`src/rtl/mem_access_arbiter_if.sv`:
```
// Bus bundle between the arbiter, its two clients (IFU, LSU) and the unified memory port.
// The master modport is the arbiter's view; slave is the view of the clients and memory.
interface mem_access_arbiter_if #(
    parameter int unsigned ADDR_WIDTH = 64,
    parameter int unsigned DATA_WIDTH = 64,
    parameter int unsigned INST_WIDTH = 32,
    parameter int unsigned LEN_WIDTH  = 8
);
    // IFU side
    logic                  iIfuReqValid;
    logic                  oIfuReqReady;
    logic [ADDR_WIDTH-1:0] iIfuAddr;
    logic                  oIfuRespValid;
    logic [INST_WIDTH-1:0] oIfuRdData;
    // LSU side
    logic                  iLsuReqValid;
    logic                  oLsuReqReady;
    logic                  iLsuWrEn;
    logic [ADDR_WIDTH-1:0] iLsuAddr;
    logic [DATA_WIDTH-1:0] iLsuWrData;
    logic [LEN_WIDTH-1:0]  iLsuWrLen;
    logic                  oLsuRespValid;
    logic [DATA_WIDTH-1:0] oLsuRdData;
    // Memory side
    logic                  oMemReqValid;
    logic                  iMemReqReady;
    logic                  oMemWrEn;
    logic [ADDR_WIDTH-1:0] oMemAddr;
    logic [DATA_WIDTH-1:0] oMemWrData;
    logic [LEN_WIDTH-1:0]  oMemLen;
    logic                  iMemRespValid;
    logic [DATA_WIDTH-1:0] iMemRdData;
    // Status
    logic                  oBusy;
    logic                  oTimeoutErr;

    modport master (
        input  iIfuReqValid, iIfuAddr,
        output oIfuReqReady, oIfuRespValid, oIfuRdData,
        input  iLsuReqValid, iLsuWrEn, iLsuAddr, iLsuWrData, iLsuWrLen,
        output oLsuReqReady, oLsuRespValid, oLsuRdData,
        output oMemReqValid, oMemWrEn, oMemAddr, oMemWrData, oMemLen,
        input  iMemReqReady, iMemRespValid, iMemRdData,
        output oBusy, oTimeoutErr
    );

    modport slave (
        output iIfuReqValid, iIfuAddr,
        input  oIfuReqReady, oIfuRespValid, oIfuRdData,
        output iLsuReqValid, iLsuWrEn, iLsuAddr, iLsuWrData, iLsuWrLen,
        input  oLsuReqReady, oLsuRespValid, oLsuRdData,
        input  oMemReqValid, oMemWrEn, oMemAddr, oMemWrData, oMemLen,
        output iMemReqReady, iMemRespValid, iMemRdData,
        input  oBusy, oTimeoutErr
    );
endinterface

```
`src/rtl/mem_access_arbiter.sv`:
```
// Shares one memory port between instruction fetch and load/store. One request in flight,
// round-robin on ties, response routed back to the owner, watchdog on a missing response.
module mem_access_arbiter #(
    parameter int unsigned ADDR_WIDTH     = 64,
    parameter int unsigned DATA_WIDTH     = 64,
    parameter int unsigned INST_WIDTH     = 32,
    parameter int unsigned LEN_WIDTH      = 8,
    parameter int unsigned TIMEOUT_CYCLES = 255
) (
    input logic                  iClock,
    input logic                  iReset,
    mem_access_arbiter_if.master bus
);
    typedef enum logic [1:0] {StIdle, StIssue, StWaitResp, StResp} state_e;

    localparam logic OwnerIfu = 1'b0;
    localparam logic OwnerLsu = 1'b1;
    localparam int unsigned CntWidth = (TIMEOUT_CYCLES > 1) ? $clog2(TIMEOUT_CYCLES + 1) : 1;
    localparam logic [CntWidth-1:0] TimeoutLimit = CntWidth'(TIMEOUT_CYCLES);

    state_e                state_q;
    logic                  owner_q;
    logic                  last_grant_q;
    logic                  mem_req_valid_q;
    logic                  wr_en_q;
    logic [ADDR_WIDTH-1:0] addr_q;
    logic [DATA_WIDTH-1:0] wr_data_q;
    logic [LEN_WIDTH-1:0]  len_q;
    logic [CntWidth-1:0]   cnt_q;
    logic                  timeout_err_q;
    logic                  ifu_resp_valid_q;
    logic                  lsu_resp_valid_q;
    logic [INST_WIDTH-1:0] ifu_rd_data_q;
    logic [DATA_WIDTH-1:0] lsu_rd_data_q;

    logic                  idle;
    logic                  ifu_win;
    logic                  lsu_win;
    logic                  resp_fire;
    logic                  timeout_hit;
    logic [DATA_WIDTH-1:0] resp_data;
    logic [CntWidth-1:0]   cnt_next;

    // Winner selection: a lone requester wins, on a tie the one not granted last time wins.
    always_comb begin
        idle    = (state_q == StIdle);
        ifu_win = bus.iIfuReqValid && (!bus.iLsuReqValid || last_grant_q == OwnerLsu);
        lsu_win = bus.iLsuReqValid && !ifu_win;
    end

    // Response completion: memory data, or zero data when the watchdog expires.
    always_comb begin
        resp_fire   = 1'b0;
        timeout_hit = 1'b0;
        resp_data   = bus.iMemRdData;
        cnt_next    = cnt_q + CntWidth'(1);
        if (state_q == StIssue && bus.iMemReqReady && bus.iMemRespValid) begin
            resp_fire = 1'b1;
        end
        if (state_q == StWaitResp) begin
            if (bus.iMemRespValid) begin
                resp_fire = 1'b1;
            end else if (TIMEOUT_CYCLES != 0 && cnt_next == TimeoutLimit) begin
                resp_fire   = 1'b1;
                timeout_hit = 1'b1;
                resp_data   = '0;
            end
        end
    end

    // Transaction FSM with registered memory-side and response outputs.
    always_ff @(posedge iClock or negedge iReset) begin
        if (!iReset) begin
            state_q          <= StIdle;
            owner_q          <= OwnerIfu;
            last_grant_q     <= OwnerLsu;
            mem_req_valid_q  <= 1'b0;
            wr_en_q          <= 1'b0;
            addr_q           <= '0;
            wr_data_q        <= '0;
            len_q            <= '0;
            cnt_q            <= '0;
            timeout_err_q    <= 1'b0;
            ifu_resp_valid_q <= 1'b0;
            lsu_resp_valid_q <= 1'b0;
            ifu_rd_data_q    <= '0;
            lsu_rd_data_q    <= '0;
        end else begin
            ifu_resp_valid_q <= 1'b0;
            lsu_resp_valid_q <= 1'b0;
            case (state_q)
                StIdle: begin
                    if (ifu_win || lsu_win) begin
                        owner_q         <= lsu_win;
                        last_grant_q    <= lsu_win;
                        mem_req_valid_q <= 1'b1;
                        state_q         <= StIssue;
                        if (lsu_win) begin
                            addr_q    <= bus.iLsuAddr;
                            wr_en_q   <= bus.iLsuWrEn;
                            wr_data_q <= bus.iLsuWrData;
                            len_q     <= bus.iLsuWrEn ? bus.iLsuWrLen : LEN_WIDTH'(8);
                        end else begin
                            addr_q    <= bus.iIfuAddr;
                            wr_en_q   <= 1'b0;
                            wr_data_q <= '0;
                            len_q     <= LEN_WIDTH'(4);
                        end
                    end
                end
                StIssue: begin
                    if (bus.iMemReqReady) begin
                        mem_req_valid_q <= 1'b0;
                        cnt_q           <= '0;
                        state_q         <= resp_fire ? StResp : StWaitResp;
                    end
                end
                StWaitResp: begin
                    if (resp_fire) begin
                        state_q <= StResp;
                    end else if (TIMEOUT_CYCLES != 0) begin
                        cnt_q <= cnt_next;
                    end
                end
                StResp: state_q <= StIdle;
                default: state_q <= StIdle;
            endcase
            if (timeout_hit) begin
                timeout_err_q <= 1'b1;
            end
            if (resp_fire) begin
                if (owner_q == OwnerLsu) begin
                    lsu_resp_valid_q <= 1'b1;
                    lsu_rd_data_q    <= resp_data;
                end else begin
                    ifu_resp_valid_q <= 1'b1;
                    ifu_rd_data_q    <= resp_data[INST_WIDTH-1:0];
                end
            end
        end
    end

    // Ready is gated by reset so every output reads zero while reset is held.
    assign bus.oIfuReqReady  = iReset && idle && ifu_win;
    assign bus.oLsuReqReady  = iReset && idle && lsu_win;
    assign bus.oIfuRespValid = ifu_resp_valid_q;
    assign bus.oIfuRdData    = ifu_rd_data_q;
    assign bus.oLsuRespValid = lsu_resp_valid_q;
    assign bus.oLsuRdData    = lsu_rd_data_q;
    assign bus.oMemReqValid  = mem_req_valid_q;
    assign bus.oMemWrEn      = wr_en_q;
    assign bus.oMemAddr      = addr_q;
    assign bus.oMemWrData    = wr_data_q;
    assign bus.oMemLen       = len_q;
    assign bus.oBusy         = (state_q != StIdle);
    assign bus.oTimeoutErr   = timeout_err_q;
endmodule

```
`src/flat_wrapper.sv`:
```
// flat-port wrapper written by rule: the top's interface ports become plain ports
module mem_access_arbiter_flat 
#(
    parameter int unsigned ADDR_WIDTH     = 64,
    parameter int unsigned DATA_WIDTH     = 64,
    parameter int unsigned INST_WIDTH     = 32,
    parameter int unsigned LEN_WIDTH      = 8,
    parameter int unsigned TIMEOUT_CYCLES = 255
)
  (iClock, iReset, bus_iIfuReqValid, bus_iIfuAddr, bus_oIfuReqReady, bus_oIfuRespValid, bus_oIfuRdData, bus_iLsuReqValid, bus_iLsuWrEn, bus_iLsuAddr, bus_iLsuWrData, bus_iLsuWrLen, bus_oLsuReqReady, bus_oLsuRespValid, bus_oLsuRdData, bus_oMemReqValid, bus_oMemWrEn, bus_oMemAddr, bus_oMemWrData, bus_oMemLen, bus_iMemReqReady, bus_iMemRespValid, bus_iMemRdData, bus_oBusy, bus_oTimeoutErr);
  mem_access_arbiter_if #(.ADDR_WIDTH(ADDR_WIDTH), .DATA_WIDTH(DATA_WIDTH), .INST_WIDTH(INST_WIDTH), .LEN_WIDTH(LEN_WIDTH)) bus_i ();
  input logic iClock;
  input logic iReset;
  input wire logic [$bits(bus_i.iIfuReqValid)-1:0] bus_iIfuReqValid;
  input wire logic [$bits(bus_i.iIfuAddr)-1:0] bus_iIfuAddr;
  output wire logic [$bits(bus_i.oIfuReqReady)-1:0] bus_oIfuReqReady;
  output wire logic [$bits(bus_i.oIfuRespValid)-1:0] bus_oIfuRespValid;
  output wire logic [$bits(bus_i.oIfuRdData)-1:0] bus_oIfuRdData;
  input wire logic [$bits(bus_i.iLsuReqValid)-1:0] bus_iLsuReqValid;
  input wire logic [$bits(bus_i.iLsuWrEn)-1:0] bus_iLsuWrEn;
  input wire logic [$bits(bus_i.iLsuAddr)-1:0] bus_iLsuAddr;
  input wire logic [$bits(bus_i.iLsuWrData)-1:0] bus_iLsuWrData;
  input wire logic [$bits(bus_i.iLsuWrLen)-1:0] bus_iLsuWrLen;
  output wire logic [$bits(bus_i.oLsuReqReady)-1:0] bus_oLsuReqReady;
  output wire logic [$bits(bus_i.oLsuRespValid)-1:0] bus_oLsuRespValid;
  output wire logic [$bits(bus_i.oLsuRdData)-1:0] bus_oLsuRdData;
  output wire logic [$bits(bus_i.oMemReqValid)-1:0] bus_oMemReqValid;
  output wire logic [$bits(bus_i.oMemWrEn)-1:0] bus_oMemWrEn;
  output wire logic [$bits(bus_i.oMemAddr)-1:0] bus_oMemAddr;
  output wire logic [$bits(bus_i.oMemWrData)-1:0] bus_oMemWrData;
  output wire logic [$bits(bus_i.oMemLen)-1:0] bus_oMemLen;
  input wire logic [$bits(bus_i.iMemReqReady)-1:0] bus_iMemReqReady;
  input wire logic [$bits(bus_i.iMemRespValid)-1:0] bus_iMemRespValid;
  input wire logic [$bits(bus_i.iMemRdData)-1:0] bus_iMemRdData;
  output wire logic [$bits(bus_i.oBusy)-1:0] bus_oBusy;
  output wire logic [$bits(bus_i.oTimeoutErr)-1:0] bus_oTimeoutErr;
  assign bus_i.iIfuReqValid = bus_iIfuReqValid;
  assign bus_i.iIfuAddr = bus_iIfuAddr;
  assign bus_oIfuReqReady = bus_i.oIfuReqReady;
  assign bus_oIfuRespValid = bus_i.oIfuRespValid;
  assign bus_oIfuRdData = bus_i.oIfuRdData;
  assign bus_i.iLsuReqValid = bus_iLsuReqValid;
  assign bus_i.iLsuWrEn = bus_iLsuWrEn;
  assign bus_i.iLsuAddr = bus_iLsuAddr;
  assign bus_i.iLsuWrData = bus_iLsuWrData;
  assign bus_i.iLsuWrLen = bus_iLsuWrLen;
  assign bus_oLsuReqReady = bus_i.oLsuReqReady;
  assign bus_oLsuRespValid = bus_i.oLsuRespValid;
  assign bus_oLsuRdData = bus_i.oLsuRdData;
  assign bus_oMemReqValid = bus_i.oMemReqValid;
  assign bus_oMemWrEn = bus_i.oMemWrEn;
  assign bus_oMemAddr = bus_i.oMemAddr;
  assign bus_oMemWrData = bus_i.oMemWrData;
  assign bus_oMemLen = bus_i.oMemLen;
  assign bus_i.iMemReqReady = bus_iMemReqReady;
  assign bus_i.iMemRespValid = bus_iMemRespValid;
  assign bus_i.iMemRdData = bus_iMemRdData;
  assign bus_oBusy = bus_i.oBusy;
  assign bus_oTimeoutErr = bus_i.oTimeoutErr;
  mem_access_arbiter #(.ADDR_WIDTH(ADDR_WIDTH), .DATA_WIDTH(DATA_WIDTH), .INST_WIDTH(INST_WIDTH), .LEN_WIDTH(LEN_WIDTH), .TIMEOUT_CYCLES(TIMEOUT_CYCLES)) u_core (.iClock(iClock), .iReset(iReset), .bus(bus_i));
endmodule
```
`config.mk`:
```
export PLATFORM = ihp-sg13g2
export DESIGN_NAME = mem_access_arbiter_flat
export DESIGN_NICKNAME = d
export VERILOG_FILES = /design/src/rtl/mem_access_arbiter_if.sv /design/src/rtl/mem_access_arbiter.sv /design/src/flat_wrapper.sv
export SDC_FILE = /design/constraint.sdc
export NUM_CORES = 1
export LEC_CHECK = 0
export ABC_AREA = 1
export CAP_MARGIN = 25
export CORE_ASPECT_RATIO = 1.2
export CORE_MARGIN = 24
export CORE_UTILIZATION = 60
export CTS_CLUSTER_DIAMETER = 150
export DETAILED_ROUTE_END_ITERATION = 12
export DONT_BUFFER_PORTS = 1
export GPL_TIMING_DRIVEN = 0
export PLACE_DENSITY = 0.82
export SLEW_MARGIN = 40
export SYNTH_ARGS = -nofsm -noshare
export SYNTH_HDL_FRONTEND = slang
export SYNTH_SLANG_ARGS = --single-unit
```
`constraint.sdc`:
```
create_clock -name iClock -period 2.2 [get_ports iClock]
set_input_delay 0.11 -clock iClock [delete_from_list [all_inputs] [get_ports iClock]]
set_output_delay 0.11 -clock iClock [all_outputs]
set_load 0.02 [all_outputs]
```
==> results of run 1 <==
layout make-up:
| class | instances | area, µm² | share of cell area, % |
|---|---|---|---|
| Timing Repair Buffer | 333 | 4770 | 17.8 |
| Clock buffer | 42 | 1710 | 6.38 |
| Inverter | 158 | 860 | 3.21 |
| Sequential cell | 249 | 12200 | 45.5 |
| Buffer | 76 | 945 | 3.53 |
| Clock inverter | 1 | 5.44 | 0.0203 |
| Multi-Input combinational cell | 705 | 6310 | 23.5 |
how the worst max path moves through the flow:
stage,startpoint,cells after the start,end,slack [ns]
final,u_core.cnt_q[0],13,u_core.bus.oLsuRdData[62],0.03
after floorplan,u_core.cnt_q[0],12,u_core.bus.oLsuRdData[14],0.86
after detailed placement,u_core.cnt_q[0],13,u_core.bus.oLsuRdData[41],-0.07
after CTS,u_core.cnt_q[0],13,u_core.bus.oLsuRdData[28],0.11
after global placement,u_core.cnt_q[0],12,u_core.bus.oLsuRdData[35],0.67
after global routing,u_core.cnt_q[0],13,u_core.bus.oLsuRdData[21],-0.05
timing repair:
action | in CTS | in global routing
endpoints found under the hold margin | 206 | 0
pin swaps | 0 | 1
hold buffers | 258 | 0
setup endpoints to repair | 39 | 58
setup buffers | 0 | 2
gates resized for setup | 1 | 9
gates cloned | 0 | 0
Yosys cell counts:
master,number,share of area [%]
nand2b_1,2,0.089
a21o_1,1,0.063
nor4_1,1,0.054
nand2_1,209,7.5
nand3_1,110,4.9
dfrbpq_1,249,60
buf_8,10,1.2
buf_1,48,1.7
buf_2,10,0.45
nand2_2,82,4.4
a21oi_1,4,0.18
xnor2_1,1,0.072
a22oi_1,65,3.5
buf_4,3,0.21
inv_1,158,4.2
or2_1,1,0.045
nor2b_1,68,3.0
nor2_1,11,0.39
nor3_1,5,0.22
and2_1,1,0.045
o21ai_1,139,6.2
nor3_2,2,0.16
buf_16,5,1.1
nand4_1,1,0.054
nand3b_1,2,0.13
critical path, stage by stage (launching register included):
cell and delay, ns:
dfrbpq_1 0.22, nand2_2 0.10, nor3_2 0.19, nand4_1 0.24, nand3_1 0.14, nand3_1 0.17, buf_8 0.14, nand2_2 0.04
buf_8 0.07, buf_2 0.23, buf_16 0.14, buf_1 0.21, nand2_2 0.10, nand2_1 0.06
state kept, by name, indices dropped and copies added, names as in the netlist, 2 cells and up:
register and cells:
u_core.bus.oLsuRdData 64, u_core.bus.oMemAddr 64, u_core.bus.oMemWrData 64, u_core.bus.oIfuRdData 32, u_core.bus.oMemLen 8, u_core.cnt_q 8
u_core.state_q 2
through the flow:
stage / worst slack [ns] / cells / utilization [%] / total power [mW] / cell area, µm²
2_1_floorplan: 0.861 / 1188 / - / 12.4 / 20300
3_3_place_gp: 0.675 / 1188 / 61.7 / 13.5 / 20300
3_5_place_dp: -0.0700 / 1261 / 63.3 / 13.8 / 20800
4_1_cts: 0.107 / 1562 / 81.3 / 18.6 / 26800
5_1_grt: -0.0550 / 1564 / 81.4 / 19.9 / 26800
6_report: 0.0286 / 1564 / 81.4 / 19.3 / 26800
layer usage:
metal | share of wire [%] | routed length (µm) | vias to the layer above
Metal1 | - | - | 4774
Metal2 | 46 | 32700 | 5509
Metal3 | 44 | 31300 | 872
Metal4 | 9.7 | 6900 | 27
Metal5 | 0.29 | 208 | -
kinds of logic after synthesis:
logic type | count (synthesis) | share of synthesized area (%)
and+or+nand+nor | 495 | 21.0
DFF | 249 | 60.1
xor gates and xnor gates | 1 | 0.0715
AOI/OAI and AO/OA | 209 | 9.93
buffers and inverters | 234 | 8.89
power by group:
group	total (mW)	switching, mW	internal [mW]
clock	3.84	1.36	2.48
sequential	11.2	2.41	8.77
combinational	4.29	2.18	2.11
layout by cell type (no fill, tap or decap), drive strengths merged:
master	Yosys	routed
nand3b	2	2
dlygate4sd3	0	258
nor4	1	1
xnor2	1	1
nor2b	68	68
nand3	110	110
nor3	7	7
a21oi	4	4
o21ai	139	139
nand4	1	1
inv	158	159
a21o	1	1
nor2	11	11
and2	1	1
nand2b	2	2
nand2	291	291
buf	76	193
or2	1	1
dfrbpq	249	249
a22oi	65	65
==> impl_metrics.sql, run 1 <==
INSERT INTO impl_metrics (metric_group, metric, value, unit) VALUES
('status', 'outcome', 'finished with violations', ''),
('status', 'failing_checks', 'hold timing', ''),
('die', 'coreArea', '32900', 'µm²'),
('routing', 'avgRoutedWirePerCell', '45.4', 'µm'),
('power', 'irDropWorstVdd', '12200', 'µV'),
('routing', 'total_wirelength', '71.1', 'mm'),
('global_routing', 'initial_antenna_violation_count', '0', ''),
('sta', 'worstMarginPinSlew', '0.414', 'ns'),
('power', 'static_leakage', '680', 'nW'),
('worst_hold_path', 'min_path_type', 'input port to async pin', ''),
('logic_synthesis', 'postSynthRegisterBits', '249', ''),
('global_routing', 'first_global_vias', '10800', ''),
('routing', 'drtAntennaViolNets', '0', ''),
('sta', 'worst_clock_skew', '0.0131', 'ns'),
('routing', 'detailedRoute.firstPassIterationCount', '5', ''),
('routing', 'drt_iter0_drc', '1416', ''),
('sta', 'setup_viol', '0', ''),
('die', 'die_area', '53900', 'µm²'),
('global_routing', 'pin_count_of_the_biggest_net_entering_global_routing', '251', ''),
('clock_network', 'ctsLongestPathBuffers', '3', ''),
('critical_path', 'r2r-start', 'u_core.cnt_q[0]', ''),
('sta', 'final.period_utilization', '98.7', '%'),
('logic_synthesis', 'syn_inst_count', '1188', ''),
('critical_path', 'ff2ff_setup_slack', '0.03', 'ns'),
('logic_synthesis', 'ys_warn_count', '1', ''),
('global_routing', 'globalRoute.totalOverflow', '0', ''),
('die', 'start_util', '61.7', '%'),
('die', 'tap_cells', '0', ''),
('critical_path', 'maximum_fanout_along_the_worst_path', '8', ''),
('logic_synthesis', 'avgSynthCellArea', '17.1', 'µm²'),
('sta', 'hold_ws', '-0.0472', 'ns'),
('routing', 'count_of_vias_placed_by_the_detailed_router', '11200', ''),
('critical_path', 'critical_path_class', 'flop to flop', ''),
('place', 'final_wtd_congestion', '0.655', ''),
('global_routing', 'gr_util_metal2', '41.2', '%'),
('place', 'detailedPlacementHpwl', '44.0', 'mm'),
('clock_network', 'tritoncts.num_buffers', '41', ''),
('place', 'numPortBuffers', '0', ''),
('clock_network', 'tritoncts', 'done', ''),
('die', 'placement_rows', '52', ''),
('sta', 'post-route-min-period', '2.17', 'ns'),
('sta', 'final-hold-violation-count', '9', ''),
('sta', 'max_clock_freq', '461', 'MHz'),
('critical_path', 'end_kind', 'flop', ''),
('clock_network', 'cts.reportedPaths.clkPinSlew', '0.03', 'ns'),
('logic_synthesis', 'net_count_synth', '1459', ''),
('cells_and_area', 'fillerInstances', '988', ''),
('cells_and_area', 'syn2layout_area_growth', '32.0', '%'),
('critical_path', 'critical_path.reg2reg.endpoint', 'u_core.bus.oLsuRdData[62]', ''),
('flow_run', 'drv.max_cap_violation_count', '0', ''),
('global_routing', 'groute.layer.metal4.usage', '2.66', '%'),
('die', 'die_x', '216', 'µm'),
('sta', 'timing.setup.tns', '0', 'ns'),
('sta', 'fanout_violations', '0', ''),
('critical_path', 'arrival', '2.34', 'ns'),
('die', 'dieHeight', '250', 'µm'),
('cells_and_area', 'antenna_cells_inserted', '0', ''),
('sta', 'max-slew-margin-rel', '83.5', '%'),
('clock_network', 'clkLatencyLatePin', '0.29', 'ns'),
('sta', 'timing.final.max_slew_violations', '0', ''),
('clock_network', 'cts.sinks', '249', ''),
('routing', 'post-route-drc-count', '0', ''),
('cells_and_area', 'num-nets-final', '1835', ''),
('cells_and_area', 'layout-drive-gt1-share', '10.5', '%'),
('critical_path', 'worst-endpoint-required', '2.37', 'ns'),
('clock_network', 'htreeDepth', '3', ''),
('clock_network', 'cts_root_buf', 'buf_8', ''),
('routing', 'via_density', '7.15', ''),
('logic_synthesis', 'synthDistinctLibCells', '25', ''),
('global_routing', 'grt_metal3_usage', '25.8', '%'),
('critical_path', 'timing.reg2reg.worst_path_depth', '13', ''),
('power', 'power-per-cell-area', '721', 'nW/µm²'),
('die', 'boundaryPins', '511', ''),
('global_routing', 'total_routing_resource_utilization_after_global_routing', '17.0', '%'),
('logic_synthesis', 'post_synth_instance_area', '20300', 'µm²'),
('logic_synthesis', 'synth_seq_area_share', '60.1', '%'),
('global_routing', 'grt.busiest_layer', 'Metal2', ''),
('global_routing', 'grt_first_pass_wirelength', '98.6', 'mm'),
('critical_path', 'setup.worst_path.start_class', 'flop', '');
Power figures use the tool's default switching activity.
==> run 2, diff against run 1 <==
--- a/config.mk
+++ b/config.mk
@@ -7,14 +7,13 @@
 export LEC_CHECK = 0
 export ABC_AREA = 1
 export CAP_MARGIN = 25
-export CORE_ASPECT_RATIO = 1.2
 export CORE_MARGIN = 24
-export CORE_UTILIZATION = 60
+export CORE_UTILIZATION = 40
 export CTS_CLUSTER_DIAMETER = 150
 export DETAILED_ROUTE_END_ITERATION = 12
 export DONT_BUFFER_PORTS = 1
 export GPL_TIMING_DRIVEN = 0
-export PLACE_DENSITY = 0.82
+export PLACE_DENSITY = 0.59
 export SLEW_MARGIN = 40
 export SYNTH_ARGS = -nofsm -noshare
 export SYNTH_HDL_FRONTEND = slang
==> impl_metrics.sql, run 2 (same netlist as run 1, synthesis figures left out) <==
INSERT INTO impl_metrics (metric_group, metric, value, unit) VALUES
('flow_run', 'drv.max_cap_violation_count', '0', ''),
('place', 'numPortBuffers', '0', ''),
('sta', 'post-route-min-period', '2.01', 'ns'),
('sta', 'final-hold-violation-count', '12', ''),
('clock_network', 'cts.sinks', '249', ''),
('cells_and_area', 'num-nets-final', '1840', ''),
('sta', 'timing.setup.tns', '0', 'ns'),
('clock_network', 'postCtsSetupRepairBufs', '0', ''),
('critical_path', 'worst-endpoint-required', '2.36', 'ns'),
('sta', 'hold_ws', '-0.0323', 'ns'),
('die', 'coreArea', '49400', 'µm²'),
('global_routing', 'total_routing_resource_utilization_after_global_routing', '10.8', '%'),
('cells_and_area', 'layout-drive-gt1-share', '10.5', '%'),
('global_routing', 'grt_first_pass_wirelength', '89.0', 'mm'),
('cells_and_area', 'fillerInstances', '2475', ''),
('critical_path', 'critical_path.cell_chain', 'nor2_1 -> nand2_1 -> nor2_2 -> inv_1 -> buf_1 -> buf_1 -> buf_1 -> buf_2 -> o21ai_1 -> dlygate4sd3_1', ''),
('die', 'dieHeight', '273', 'µm'),
('routing', 'drtAntennaViolNets', '0', ''),
('clock_network', 'tritoncts.num_buffers', '41', ''),
('place', 'final_wtd_congestion', '0.660', ''),
('place', 'detailedPlacementHpwl', '44.4', 'mm'),
('cells_and_area', 'layout.cells.most_common', 'dlygate4sd3_1', ''),
('routing', 'metal2Wirelength', '30.6', 'mm'),
('critical_path', 'r2r-start', 'u_core.state_q[0]', ''),
('clock_network', 'ctsLongestPathBuffers', '3', ''),
('sta', 'final.period_utilization', '91.4', '%'),
('sta', 'worstMarginPinSlew', '0.428', 'ns'),
('critical_path', 'critical-path-max-stage-delay', '0.41', 'ns'),
('power', 'power_frac_clock', '20.4', '%'),
('clock_network', 'cts.reportedPaths.clkPinSlew', '0.02', 'ns'),
('power', 'comb_power_share', '21.2', '%'),
('place', 'placed_cells_incl_taps', '1260', ''),
('clock_network', 'htreeDepth', '3', ''),
('routing', 'routed-wl-metal3', '30.1', 'mm'),
('global_routing', 'globalRoute.totalOverflow', '0', ''),
('cells_and_area', 'regArea', '12200', 'µm²'),
('power', 'p_total', '18.9', 'mW'),
('power', 'net-switching-power', '5.49', 'mW'),
('clock_network', 'tritoncts', 'done', ''),
('sta', 'grt_setup_unrepaired', 'false', ''),
('power', 'power_report.internal_total', '13.4', 'mW'),
('die', 'placement_rows', '58', ''),
('cells_and_area', 'syn2layout_area_growth', '32.5', '%'),
('die', 'start_util', '41.1', '%'),
('cells_and_area', 'antenna_cells_inserted', '0', ''),
('critical_path', 'setup.worst_path.start_class', 'flop', ''),
('critical_path', 'crit_start', 'u_core.state_q[0]', ''),
('sta', 'max_clock_freq', '497', 'MHz'),
('clock_network', 'cts_root_buf', 'buf_8', ''),
('routing', 'detailedRoute.firstPassIterationCount', '5', ''),
('worst_hold_path', 'min_path_type', 'input port to async pin', ''),
('die', 'die_area', '74700', 'µm²'),
('routing', 'count_of_vias_placed_by_the_detailed_router', '9968', ''),
('sta', 'timing.final.max_slew_violations', '0', ''),
('die', 'die_x', '273', 'µm'),
('die', 'boundaryPins', '511', ''),
('place', 'post-place-ws', '-0.132', 'ns'),
('cells_and_area', 'multi_input_area', '6300', 'µm²'),
('die', 'tap_cells', '0', ''),
('critical_path', 'slowest_stage', 'dlygate4sd3_1', ''),
('routing', 'via_density', '6.35', ''),
('routing', 'avgRoutedWirePerCell', '40.3', 'µm'),
('sta', 'worst_clock_skew', '0.0153', 'ns'),
('sta', 'fanout_violations', '0', ''),
('routing', 'drt_iter0_drc', '672', ''),
('routing', 'total_wirelength', '63.2', 'mm'),
('routing', 'metal4_length', '2.46', 'mm'),
('global_routing', 'first_global_vias', '10400', ''),
('power', 'power_frac_seq', '58.4', '%'),
('global_routing', 'initial_antenna_violation_count', '0', ''),
('critical_path', 'maximum_fanout_along_the_worst_path', '8', ''),
('cells_and_area', 'fin_cells', '1569', ''),
('status', 'failing_checks', 'hold timing', ''),
('power', 'irDropWorstVdd', '9470', 'µV'),
('power', 'power-per-cell-area', '701', 'nW/µm²'),
('sta', 'max-slew-margin-rel', '82.9', '%'),
('critical_path', 'crit_top_cell', 'buf_1', ''),
('critical_path', 'arrival', '2.17', 'ns'),
('global_routing', 'pin_count_of_the_biggest_net_entering_global_routing', '251', ''),
('status', 'outcome', 'finished with violations', ''),
('critical_path', 'end_kind', 'flop', ''),
('power', 'p_sw_share', '29.1', '%'),
('routing', 'post-route-drc-count', '0', ''),
('power', 'static_leakage', '1660', 'nW'),
('cells_and_area', 'final_cell_mix', '265 x dlygate4sd3_1, 249 x dfrbpq_1, 209 x nand2_1', ''),
('sta', 'setup_viol', '0', ''),
('clock_network', 'clkLatencyLatePin', '0.30', 'ns'),
('critical_path', 'critical_path_class', 'flop to flop', ''),
('sta', 'post-route-worst-setup-slack', '0.190', 'ns');
## run 2: cell types whose count changed in the layout (fill, tap and decap cells not counted)
| cell | change |
|---|---|
| dlygate4sd3_1 | +7 |
| buf_2 | +2 |
| buf_1 | -4 |
| nor2_2 | -2 |
| nor2_1 | +2 |
## run 2: metrics by stage
| stage | instance area, µm² | util [%] |
|---|---|---|
| 2_1_floorplan | 20300 | - |
| 3_3_place_gp | 20300 | 41.1 |
| 3_5_place_dp | 20800 | 42.2 |
| 4_1_cts | 26800 | 54.3 |
| 5_1_grt | 26900 | 54.5 |
| 6_report | 26900 | 54.5 |
## run 2: area by class of cell
cell class,instances,area share (%)
sequential,249,45.4
multi-input combinational,705,23.4
timing repair buffer,338,18.1
clock buffer,42,6.36
buffer,76,3.52
inverter,158,3.20
clock inverter,1,0.0202
## run 2: final timing paths
path / endpoint / slack (ns) / cells after the start
max in group asynchronous: u_core.bus.oMemWrData[1] / 1.74 / 1
max: u_core.bus.oMemAddr[60] / 0.19 / 10
min: u_core.bus.oMemWrData[12] / -0.03 / 0
max reg2reg: u_core.bus.oMemAddr[60] / 0.19 / 10
min in group iClock: u_core.bus.oLsuRdData[24] / 0.02 / 3
min reg2reg: u_core.cnt_q[3] / 0.31 / 2
## run 2: worst max-delay path: cells and delay by family (launching register included)
kind                   cells  cell delay, ns
AO/OA/AOI/OAI              1            0.13
buffers and inverters      6            1.17
flip-flops                 1            0.19
AND/OR/NAND/NOR            3            0.40
## run 2: routing by layer
| layer | vias to the layer above | share of wire (%) | track usage (%) |
|---|---|---|---|
| Metal5 | - | 0.16 | 0 |
| Metal4 | 8 | 3.9 | 0.447 |
| Metal3 | 375 | 48 | 18.3 |
| Metal2 | 4796 | 48 | 25.0 |
| Metal1 | 4789 | - | - |
## run 2: what timing repair did
item / 4_1_cts / 5_1_grt
resized for setup: 1 / 9
endpoints found under the hold margin: 225 / 10
hold buffers: 261 / 4
setup endpoints to repair: 40 / 52
## run 2: power by group through the flow
stage | clock network, mW | logic [mW] | registers (mW)
floorplan | 0 | 2.04 | 10.4
global placement | 0 | 2.51 | 11.1
detailed placement | 0 | 2.81 | 11.0
CTS | 3.87 | 3.80 | 11.0
global route | 4.03 | 4.39 | 11.2
finish | 3.84 | 4.00 | 11.0
